File: config.mk
export PLATFORM = ihp-sg13g2
export DESIGN_NAME = dlock_code_driver
export DESIGN_NICKNAME = d
export VERILOG_FILES = /design/src/rtl/dlock_code_driver.sv
export SDC_FILE = /design/constraint.sdc
export NUM_CORES = 1
export LEC_CHECK = 0
export ABC_CLOCK_PERIOD_IN_PS = 800
export BUFFER_PORTS_ARGS = -buffer_cell sg13g2_buf_2
export CAP_MARGIN = 20
export CORE_AREA = 25 25 88 91
export CTS_CLUSTER_SIZE = 5
export DETAILED_ROUTE_END_ITERATION = 16
export DIE_AREA = 0 0 113 116
export GPL_TIMING_DRIVEN = 1
export PLACE_DENSITY = 0.62
export SYNTH_ARGS = -nofsm -noshare
export SYNTH_HDL_FRONTEND = slang
export SYNTH_SLANG_ARGS = --single-unit
File: constraint.sdc
create_clock -name clk -period 0.8 [get_ports clk]
set_input_delay 0.08 -clock clk [delete_from_list [all_inputs] [get_ports clk]]
set_output_delay 0.08 -clock clk [all_outputs]
set_load 0.01 [all_outputs]
File: src/rtl/dlock_code_driver.sv
// Feeds a parallel code word to the digital lock: clears the lock, shifts the code out MSB-first,
// samples unlock after a settle delay and reports the result with a done pulse and pass flag.
module dlock_code_driver #(
  parameter int unsigned CODE_W = 6,
  parameter int unsigned SETTLE = 1
) (
  input  logic              clk,
  input  logic              clear,
  input  logic [CODE_W-1:0] code_in,
  input  logic              code_valid,
  output logic              code_ready,
  output logic              b_out,
  output logic              lock_clr,
  input  logic              unlock,
  output logic              done,
  output logic              pass
);

  localparam int unsigned BitCntW = $clog2(CODE_W + 1);
  localparam int unsigned SetCntW = $clog2(SETTLE + 1);

  typedef enum logic [2:0] {
    StIdle,
    StClr,
    StShift,
    StWait,
    StReport
  } state_e;

  state_e              state_q, state_d;
  logic [CODE_W-1:0]   shreg_q, shreg_d;
  logic [BitCntW-1:0]  bitcnt_q, bitcnt_d;
  logic [SetCntW-1:0]  setcnt_q, setcnt_d;
  logic                b_out_q, b_out_d;
  logic                pass_q, pass_d;

  always_ff @(posedge clk or negedge clear) begin
    if (!clear) begin
      state_q  <= StIdle;
      shreg_q  <= '0;
      bitcnt_q <= '0;
      setcnt_q <= '0;
      b_out_q  <= 1'b0;
      pass_q   <= 1'b0;
    end else begin
      state_q  <= state_d;
      shreg_q  <= shreg_d;
      bitcnt_q <= bitcnt_d;
      setcnt_q <= setcnt_d;
      b_out_q  <= b_out_d;
      pass_q   <= pass_d;
    end
  end

  always_comb begin
    state_d  = state_q;
    shreg_d  = shreg_q;
    bitcnt_d = bitcnt_q;
    setcnt_d = setcnt_q;
    pass_d   = pass_q;
    unique case (state_q)
      StIdle: begin
        if (code_valid) begin
          shreg_d  = code_in;
          bitcnt_d = BitCntW'(CODE_W);
          pass_d   = 1'b0;
          state_d  = StClr;
        end
      end
      StClr: state_d = StShift;
      StShift: begin
        shreg_d  = shreg_q << 1;
        bitcnt_d = bitcnt_q - BitCntW'(1);
        if (bitcnt_q == BitCntW'(1)) begin
          setcnt_d = SetCntW'(SETTLE);
          state_d  = StWait;
        end
      end
      StWait: begin
        setcnt_d = setcnt_q - SetCntW'(1);
        if (setcnt_q == SetCntW'(1)) begin
          pass_d  = unlock;
          state_d = StReport;
        end
      end
      StReport: state_d = StIdle;
      default:  state_d = StIdle;
    endcase
    // Register the bit for the upcoming cycle so it is stable well before the lock's negedge.
    b_out_d = (state_d == StShift) ? shreg_d[CODE_W-1] : 1'b0;
  end

  // Gated by clear so the lock is held in reset together with this block.
  assign code_ready = clear && (state_q == StIdle);
  assign lock_clr   = clear && (state_q != StClr);
  assign done       = (state_q == StReport);
  assign b_out      = b_out_q;
  assign pass       = pass_q;

endmodule

-- Yosys cells after proc, flatten, opt, wreduce, memory -nomap -nowiden
Index checks and enable logic that the tools add are counted.
- input port bits: 10
- register bits after elaboration: 15
- logic and storage cells: 42
- output and inout bits: 5
- equality and inequality tests: 10
- reductions and logical operators: 9
- $add $sub $neg: 2
- muxes and demuxes: 14
- operators by type and width (kind ; number):
    two-way mux 3 bit ; 4
    case mux 3 bit (4 select lines) ; 1
    case mux 6 bit (2 select lines) ; 1
    equality test 3 x 2 -> 1 bit, second input constant ; 3
    equality test 3 x 1 -> 1 bit, second input constant ; 2
    two-way mux 6 bit ; 1
    inequality test 2 bit, second input constant ; 3
    case mux 3 bit (2 select lines) ; 1
    nonzero test 2 bit ; 3
    two-way mux 1 bit ; 4
    case mux 1 bit (2 select lines) ; 2
    AND reduction 2 bit ; 2
    equality test 3 bit, second input constant ; 1
    zero test 3 bit ; 1
    inequality test 3 x 1 -> 1 bit, second input constant ; 1
    AND reduction 3 bit ; 1
    subtractor 3 x 1 -> 3 bit, second input constant ; 1
    logical AND 1 bit ; 2
    subtractor 1 bit, second input constant ; 1

-- Depth between registers and ports, before layout
Gate-level depths: netlist (run 1).
- word-level depth: 5
- gate-level depth with buffers: 6
- depth with buffers taken out: 4

-- Least setup slack after synthesis (run 1)
Ideal clock, no wire load.
- path kind: register -> register
- start point: register state_q[2]
- end point: register bitcnt_q[1]
- cell stages (with the launch flop): 7
- path slack: -0.031 ns
- data required time: 0.671 ns
- path buffers: 2
- library setup time: 0.129 ns
- arrival time: 0.702 ns
- period minus slack after synthesis: 0.831 ns
- path through: dfrbpq_1 -> buf_16 -> or2_2 -> buf_4 -> nor2_1 -> mux2_1 -> a22oi_1
- longest elaborated chain between the ends: 3
- elaborated cells on any way between the ends: 6
- those cells by class: 2 x eq/ne; 1 x mux; 3 x reduce/logical
- ends and longest elaborated chain (what ; RTL line ; text):
    start, declared ; 30 ; state_e state_q, state_d;
    start signal, assigned ; 39 ; state_q <= StIdle;
    start signal, assigned ; 46 ; state_q <= state_d;
    equality test 3 x 2 -> 1 bit or zero test 3 bit (tied branches) ; 61 ; unique case (state_q)
    nonzero test 2 bit (no source line) or inequality test 2 bit (tied branches) ; n/a ;
    AND reduction 2 bit (no source line) ; n/a ;
    end signal, assigned ; 48 ; bitcnt_q <= bitcnt_d;
    end, declared ; 32 ; logic [BitCntW-1:0] bitcnt_q, bitcnt_d;
Several ways; a longest one is shown, not always the timed one.
A chain may end at the register's enable or synchronous reset.

-- Worst setup path after layout (run 1)
- start point: register state_q[0]
- end point: output code_ready
- longest elaborated chain between the ends: 2
- ends and longest elaborated chain (what ; RTL line ; text):
    zero test 3 bit ; 94 ; assign code_ready = clear && (state_q == StIdle);
    logical AND 1 bit ; 94 ;
    end, declared ; 11 ; output logic code_ready,
Every way passes these cells.

==> reports/metrics.yaml, run 1 <==
clock_tree:
  cts_max_level: 2
  cts_tree: "done"
  cts_made_buffers: 5
  cts-root-buf: "buf_2"
  cts.sinks: 15
  clk_latency_ps: 200
  cts_hold_buf: 0
  path_clk_slew_ps: 60
  clockBufferDepth: 2
sta:
  finClkSkew_ps: 13.3
  maxSlewHeadroom_pct: 92.7
  finalSetupViolCount: 7
  timing.fmax_mhz: 1210
  maxSlewViolCount: 0
  drv_fanout: 0
  fin_crit_ps: 827
  worst_pin_slew_ps: 184
  hold_viol: 0
  fin_crit_sh_pct: 103
  rsz0062_at_grt: "true"
  setup_ws_ps: -27.4
outcome:
  outcome: "finished, violations left"
  violations: "negative setup slack"
pwr:
  powerDensity_nw_per_um2: 1880
  vdd_drop_max_uv: 9730
  p_leak_nw: 146
yosys:
  syn_avg_cell_area_sq_um: 16.7
  synth_top_cell_by_area: "dfrbpq_1"
  synth.yosys.seq_area_share_pct: 49.9
  synth_cell_type_count: 23
  syn-num-nets: 98
  ys_seq_elements: 15
  synthCells: 88
  syn_area_sq_um: 1470
  synthTopCellsByArea: "dfrbpq_1, o21ai_1, a21oi_1, nand3b_1, nand2b_1"
  yosys.area.top_type_share_pct: 49.9
  yosysWarnings: 1
worst_hold_path:
  min_to: "pass"
  min_path_type: "primary input to flip-flop"
  hold_depth: 3
  worstHoldStart: "unlock"
floorplan:
  ioPinCount: 15
  die_h_microns: 116
  fp.coreArea_sq_um: 4010
  tap_cells: 0
  start_util_pct: 36.7
  placementRows: 17
  die_w_microns: 113
  design.die.area_sq_um: 13100
setup_path:
  crit_arrival_ps: 750
  start_kind: "flip-flop"
  reg2reg_setup_slack_ps: -30
  reg2regPathDepth: 5
  cp.required_ps: 720
  r2r-start: "state_q[1]"
  critPathKind: "flip-flop to output pin"
  endpoint_kind: "output pin"
  timing.rr.end: "b_out"
  cp_max_fo: 4
final_layout:
  fin_util_pct: 46.3
  layout_common_cells: "buf_2, buf_1, dfrbpq_1, o21ai_1, a21oi_1"
  final_common_cell: "buf_2"
  area_growth_pct: 26.0
  finalNetCount: 137
  postLayoutCellArea_sq_um: 1860
  fillerInstances: 241
  num_antenna_cells: 0
  drive_above_1_share_pct: 35.9
global_route:
  grt_use_total_pct: 3.48
  grt_pass1_wl_mm: 4.86
  grt-ovfl-total: 0
  grt_pass1_vias: 769
  grt_max_degree: 9
  antenna_found_initial: 0
routing:
  viasPerCell: 5.90
  drt_pass1_iterations: 4
  drt-total-wl_mm: 3.10
  num_vias: 755
  drc: 0
  antenna_left: 0
  wl_per_cell_microns: 24.3
  first_iter_violations: 64
job:
  cap_violations: 0
placement:
  post-dp-hpwl_mm: 2.23
  dpl_cell_area_sq_um: 1640
  routabilityCongestion: 0.470
  portBuffers: 14
  dp_slack_ps: -38.0
==> critical path: stages, from the launching register on <==
cell	delay (ps)
dfrbpq_2	220
nor2_2	60
buf_2	80
and3_1	110
buf_2	80
==> layer usage <==
layer | global-route usage [%] | up-vias | wire length [microns]
Metal5 | 0 | - | 0
Metal3 | 4.45 | 14 | 1120
Metal4 | 0.105 | 0 | 61
Metal1 | - | 395 | -
Metal2 | 9.92 | 346 | 1930
==> cell type report <==
cell class              instances  area (sq um)  share of cell area [%]
flip-flops and latches         15           740                    39.9
repair buffers                 36           356                    19.2
clock buffers                   7          59.9                    3.23
multi-input cells              63           659                    35.5
clock inverters                 1          5.44                   0.293
inverters                       6          36.3                    1.96
==> flip-flops by register name, indices dropped and copies added, names as in the netlist <==
signal and count:
state_q 3, shreg_q 6, pass 1, setcnt_q 1, bitcnt_q 3, b_out 1
==> stage by stage <==
step / std cells / TNS, ps / hold WS (ps) / total power, mW
2_1_floorplan: 88 / 0 / 176 / 2.56
3_3_place_gp: 111 / -109 / 239 / 2.82
3_5_place_dp: 111 / -54.5 / 244 / 2.84
4_1_cts: 125 / -172 / 41.8 / 3.35
5_1_grt: 128 / -782 / 37.9 / 3.74
6_report: 128 / -111 / 51.2 / 3.50
==> worst max-delay path by stage <==
stage | startpoint | end | slack [ps] | cells past startpoint
after detailed placement | state_q[1] | b_out | -40 | 5
after floorplan | state_q[2] | b_out | 4 | 6
final | state_q[0] | code_ready | -30 | 4
after global routing | state_q[1] | done | -100 | 4
after global placement | state_q[1] | b_out | -40 | 4
after CTS | state_q[2] | lock_clr | -30 | 4
==> logic make-up after synthesis <==
logic type,after synthesis,synth area share (%)
and+or+nand+nor,35,23.3
DFF,15,49.9
buffers and inverters,10,7.76
muxes,1,1.23
AOI/OAI and AO/OA,27,17.9
==> what timing repair did <==
item,CTS,global route
setup buffers,6,3
pin swaps,3,10
resized for setup,11,8
endpoints found under the hold margin,0,0
setup endpoints to repair,9,15
==> Yosys cell counts <==
| cell type | number |
|---|---|
| a21oi_1 | 10 |
| buf_16 | 1 |
| inv_1 | 6 |
| nor2b_1 | 3 |
| nor3_1 | 3 |
| buf_4 | 2 |
| or2_2 | 1 |
| nor2_2 | 1 |
| o21ai_1 | 11 |
| buf_1 | 1 |
| nor2_1 | 4 |
| nand2b_1 | 6 |
| and3_1 | 1 |
| a21o_1 | 2 |
| nand2_1 | 5 |
| a221oi_1 | 1 |
| and2_1 | 1 |
| nand3b_1 | 6 |
| mux2_1 | 1 |
| nand3_1 | 3 |
| a22oi_1 | 3 |
| dfrbpq_1 | 15 |
| nor4_2 | 1 |
==> power by group <==
part | total (mW) | switching, mW | internal, mW
clock network | 0.340 | 0.185 | 0.155
logic | 1.46 | 0.697 | 0.760
registers | 1.70 | 0.190 | 1.51
total | 3.50 | 1.07 | 2.42
(Power assumes the default switching activity.)
==> run 2, diff against run 1 <==
Settings changed: ABC_CLOCK_PERIOD_IN_PS 800 to 1050, GPL_TIMING_DRIVEN 1 to 0, PLACE_DENSITY 0.62 to 0.6.
Clock period 0.8 ns to 1.05 ns, I/O delays scaled along.
==> reports/metrics.yaml, run 2 (same netlist as run 1, synthesis figures left out) <==
outcome:
  outcome: "complete, no violations"
sta:
  fin_hold_ws_ps: 77.6  # +26.4 ps
  setup_tns_ps: 0  # +111 ps
  timing.fmax_mhz: 1040
  finalSetupViolCount: 0  # -7
  hold_viol: 0  # unchanged
  fin_crit_sh_pct: 92.0
  maxSlewViolCount: 0  # unchanged
  finClkSkew_ps: 7.68  # -5.67 ps
  fin_crit_ps: 966
  maxSlewHeadroom_pct: 91.0  # -1.7 points
  setup_ws_ps: 84.5  # +112 ps
  drv_fanout: 0  # unchanged
  worst_pin_slew_ps: 226  # +42.4 ps
routing:
  viasPerCell: 6.21  # +5.3%
  wl_per_cell_microns: 24.9  # +2.5%
  wl_metal4_microns: 69  # +13%
  num_vias: 727  # -3.7%
  wl_metal2_mm: 1.37  # -29%
  route.metal3.wl_mm: 1.47  # +31%
  drt_pass1_iterations: 4  # unchanged
  first_iter_violations: 26  # -59%
  antenna_left: 0  # unchanged
  drt-total-wl_mm: 2.91  # -6.3%
  drc: 0  # unchanged
pwr:
  powerDensity_nw_per_um2: 1410  # -25%
  p_int_mw: 1.75  # -28%
  pwr-share-clk_pct: 9.5  # -0.2 points
  swShare_pct: 30.5  # -0.21 points
  comb_power_share_pct: 40.0  # -1.7 points
  p_leak_nw: 148  # +1.8%
  vdd_drop_max_uv: 10000  # +3.0%
  power.share.sequential_pct: 50.4  # +1.8 points
  design_power_total_mw: 2.51  # -28%
  power_switching_uw: 765  # -29%
placement:
  portBuffers: 14  # unchanged
  routabilityCongestion: 0.477  # +1.4%
  post-dp-hpwl_mm: 2.05  # -8.2%
  placed_cells: 108  # -2.7%
  dp_slack_ps: -72.2  # -34.1 ps
final_layout:
  largest_register_ffs: 6  # unchanged
  reg_top3: "shreg_q x6, bitcnt_q x3, state_q x3"
  layout_common_cells: "buf_2, dfrbpq_1, o21ai_1, a21oi_1, buf_1"
  multi_input_area_sq_um: 642  # -2.5%
  instances_no_fill: 117  # -8.6%
  final_common_cell: "buf_2"
  finalNetCount: 128  # -6.6%
  area_growth_pct: 20.7
  top_register: "shreg_q"
  regArea_sq_um: 737  # -0.49%
  num_antenna_cells: 0  # unchanged
  fillerInstances: 259  # +7.5%
  drive_above_1_share_pct: 28.2  # -7.7 points
clock_tree:
  cts-root-buf: "buf_2"
  cts_hold_buf: 0  # unchanged
  clockBufferDepth: 2  # unchanged
  cts.sinks: 15  # unchanged
  cts_made_buffers: 5  # unchanged
  cts_tree: "done"
  path_clk_slew_ps: 50  # about the same
  clk_latency_ps: 190  # about the same
  cts_max_level: 2  # unchanged
global_route:
  grt_use_total_pct: 3.32  # -0.16 points
  grt_max_degree: 9  # unchanged
  grt_pass1_vias: 746  # -3.0%
  antenna_found_initial: 0  # unchanged
  grt_pass1_wl_mm: 4.55  # -6.4%
  grt-ovfl-total: 0  # unchanged
floorplan:
  ioPinCount: 15  # unchanged
  tap_cells: 0  # unchanged
  placementRows: 17  # unchanged
  start_util_pct: 36.7  # unchanged
  design.die.area_sq_um: 13100  # unchanged
  die_h_microns: 116  # unchanged
  die_w_microns: 113  # unchanged
  fp.coreArea_sq_um: 4010  # unchanged
setup_path:
  start_kind: "flip-flop"
  cp.required_ps: 940  # +220 ps
  crit_arrival_ps: 860  # +110 ps
  critPathKind: "flip-flop to output pin"
  endpoint_kind: "output pin"
  r2r-start: "state_q[2]"
  cp_max_fo: 8  # +4
  worstSetupStartpoint: "state_q[2]"
worst_hold_path:
  min_path_type: "primary input to flip-flop"
  worstHoldStart: "unlock"
job:
  cap_violations: 0  # unchanged
==> run 2: cell count changes in the layout (fill, tap and decap cells not counted), sizes merged <==
cell  before  now
buf       43   32
==> run 2: timing repair <==
action	4_1_cts	5_1_grt
pin swaps	1	4
gates resized for setup	3	8
setup buffers	2	1
endpoints found under the setup margin	10	10
==> run 2: path summary, 6_finish.rpt <==
| path | end | slack [ps] | depth (start not counted) |
|---|---|---|---|
| max in group asynchronous | setcnt_q | 650 | 2 |
| worst min register to register | pass | 300 | 2 |
| worst max register to register | shreg_q[0] | 90 | 7 |
| worst max-delay path | code_ready | 80 | 5 |
| min in group asynchronous | state_q[2] | 110 | 1 |
| worst min-delay path | pass | 80 | 3 |
==> run 2: through the flow <==
| stage | util [%] | area [sq um] |
|---|---|---|
| global placement | 39.9 | 1600 |
| detailed placement | 41.0 | 1640 |
| finish | 44.3 | 1780 |
| floorplan | - | 1470 |
| global route | 44.3 | 1780 |
| CTS | 42.8 | 1720 |
==> run 2: final cells by class <==
class,instances,area share [%]
flip-flops and latches,15,41.4
multi-input cells,63,36.1
repair buffers,23,13.1
plain buffers,4,4.59
clock buffers,5,2.55
inverters,6,1.94
clock inverters,1,0.306
==> run 2: worst max-delay path, cell delays in order, from the launching register on <==
cell,delay [ps]
dfrbpq_2,200
buf_16,80
buf_16,70
nor2_2,100
and3_1,140
buf_2,80
==> run 2: power by group through the flow <==
| stage | combinational [mW] | sequential, mW | clock [mW] |
|---|---|---|---|
| global route | 1.11 | 1.29 | 0.276 |
| CTS | 0.914 | 1.26 | 0.243 |
| global placement | 0.850 | 1.27 | 0 |
| detailed placement | 0.871 | 1.28 | 0 |
| floorplan | 0.664 | 1.25 | 0 |
| finish | 1.01 | 1.27 | 0.240 |
==> run 2: layer usage <==
| metal | vias up | GRT usage, % | share of wire (%) |
|---|---|---|---|
| Metal2 | 332 | 7.67 | 47 |
| Metal4 | 0 | 0 | 2.4 |
| Metal3 | 16 | 5.77 | 50 |
| Metal5 | - | 0 | 0 |
| Metal1 | 379 | - | - |
==> run 3, diff against run 2 <==
Settings changed: CTS_CLUSTER_DIAMETER set to 120, RECOVER_POWER set to 25, REMOVE_ABC_BUFFERS set to 1.
==> reports/metrics.yaml, run 3 (same netlist as run 1, synthesis figures left out) <==
outcome:
  outcome: "complete, no violations"
worst_hold_path:
  min_path_type: "primary input to flip-flop"
setup_path:
  crit_chain: "buf_4 > inv_1 > buf_4 > and3_1 > buf_2"
  cp_slowest_cell: "dfrbpq_2"
  endpoint_kind: "output pin"
  crit_top_cell: "buf_4"
  slowest_delay_ps: 210  # about the same
  crit_arrival_ps: 850  # about the same
  start_kind: "flip-flop"
  cp_top_family: "buffers and inverters"
  worst-path-buf-inv: 4  # +1
  cp.required_ps: 940  # about the same
  cp_max_fo: 8  # unchanged
  critPathKind: "flip-flop to output pin"
floorplan:
  design.die.area_sq_um: 13100  # unchanged
  start_util_pct: 36.7  # unchanged
  tap_cells: 0  # unchanged
  placementRows: 17  # unchanged
  die_w_microns: 113  # unchanged
  fp.coreArea_sq_um: 4010  # unchanged
  ioPinCount: 15  # unchanged
  die_h_microns: 116  # unchanged
sta:
  setup_tns_ps: 0  # unchanged
  maxSlewHeadroom_pct: 91.5  # +0.53 points
  fin_crit_ps: 953  # -12.1 ps
  drv_fanout: 0  # unchanged
  fin_hold_ws_ps: 99.4  # +21.8 ps
  worst_pin_slew_ps: 213  # -13.2 ps
  fin_crit_sh_pct: 90.8  # -1.2 points
  finalSetupViolCount: 0  # unchanged
  setup_ws_ps: 96.6  # +12.1 ps
  finClkSkew_ps: 2.14  # -5.54 ps
  maxSlewViolCount: 0  # unchanged
  hold_viol: 0  # unchanged
  rsz0062_at_grt: "false"
  timing.fmax_mhz: 1050  # +1.3%
placement:
  placed_cells: 105  # -2.8%
  dpl_cell_area_sq_um: 1570  # -4.5%
  post-dp-hpwl_mm: 2.00  # -2.2%
  portBuffers: 14  # unchanged
  dp_slack_ps: -44.9  # +27.3 ps
  routabilityCongestion: 0.507  # +6.3%
pwr:
  design_power_total_mw: 2.32  # -7.8%
  vdd_drop_max_uv: 10400  # +3.9%
  p_leak_nw: 151  # +2.2%
  powerDensity_nw_per_um2: 1390  # -1.8%
final_layout:
  regArea_sq_um: 737  # unchanged
  layout_common_cells: "buf_2, dfrbpq_1, o21ai_1, a21oi_1, inv_1"
  instances_no_fill: 114  # -2.6%
  top_register: "shreg_q"
  fillerInstances: 264  # +1.9%
  reg_top3: "shreg_q x6, bitcnt_q x3, state_q x3"
  area_growth_pct: 13.3
  largest_register_ffs: 6  # unchanged
  final_common_cell: "buf_2"
  drive_above_1_share_pct: 24.6  # -3.6 points
  multi_input_area_sq_um: 631  # -1.7%
  postLayoutCellArea_sq_um: 1670  # -6.1%
  num_antenna_cells: 0  # unchanged
  finalNetCount: 125  # -2.3%
  fin_util_pct: 41.6  # -2.7 points
clock_tree:
  cts-root-buf: "buf_2"
  cts_tree: "done"
  cts_max_level: 2  # unchanged
  clk_latency_ps: 180  # about the same
  cts.sinks: 15  # unchanged
  clockBufferDepth: 2  # unchanged
  cts_made_buffers: 5  # unchanged
  cts_hold_buf: 0  # unchanged
  path_clk_slew_ps: 50  # about the same
routing:
  first_iter_violations: 59  # +130%
  viasPerCell: 5.85  # -5.8%
  num_vias: 667  # -8.3%
  wl_per_cell_microns: 23.4  # -5.9%
  antenna_left: 0  # unchanged
  drc: 0  # unchanged
  drt-total-wl_mm: 2.67  # -8.4%
  drt_pass1_iterations: 4  # unchanged
global_route:
  grt-ovfl-total: 0  # unchanged
  grt_max_degree: 9  # unchanged
  grt_pass1_wl_mm: 4.16  # -8.5%
  grt_pass1_vias: 672  # -9.9%
  grt_use_total_pct: 3.05  # -0.27 points
  antenna_found_initial: 0  # unchanged
job:
  cap_violations: 0  # unchanged
-- run 3: changes by cell type in the layout (fill, tap and decap cells not counted), sizes merged --
cell | previous run | this run
buf | 32 | 29
-- run 3: what timing repair did --
| action | 4_1_cts | 5_1_grt |
|---|---|---|
| gates resized for setup | 3 | 5 |
| endpoints found under the setup margin | 2 | 4 |
| pin swaps | 1 | 2 |
| setup buffers | 0 | 3 |
| gates cloned | 0 | 0 |
-- run 3: final timing paths --
kind,depth (start not counted),slack (ps),start,end
min reg2reg,1,260,state_q[2],state_q[1]
min in group asynchronous,1,110,clear,state_q[0]
max,5,100,state_q[1],code_ready
max reg2reg,5,130,state_q[2],b_out
min,3,100,unlock,pass
max in group asynchronous,3,490,clear,bitcnt_q[0]
-- run 3: final cells by class --
type                            count  share of cell area, %
Sequential cell                    15                   44.1
Multi-Input combinational cell     63                   37.8
Timing Repair Buffer               24                   13.0
Clock buffer                        5                   2.72
Inverter                            6                   1.96
Clock inverter                      1                  0.326
-- run 3: layer usage --
layer | wire length [microns] | part of all wire [%] | vias up | track usage [%]
Metal2 | 1320 | 49 | 293 | 7.31
Metal5 | 0 | 0 | - | 0
Metal1 | - | - | 368 | -
Metal4 | 15 | 0.56 | 0 | 0
Metal3 | 1330 | 50 | 6 | 5.10
-- run 3: worst reg2reg max path, delay by kind of cell, from the launching register on --
kind	cells	stage delay, ps
compound gates	2	310
simple gates	2	210
flops	1	180
buf+inv	1	110
-- run 3: report_power, final --
part	total, mW	internal [mW]	switching (mW)
registers	1.26	1.14	0.119
logic	0.836	0.386	0.450
clock network	0.218	0.0967	0.121
total	2.32	1.63	0.690
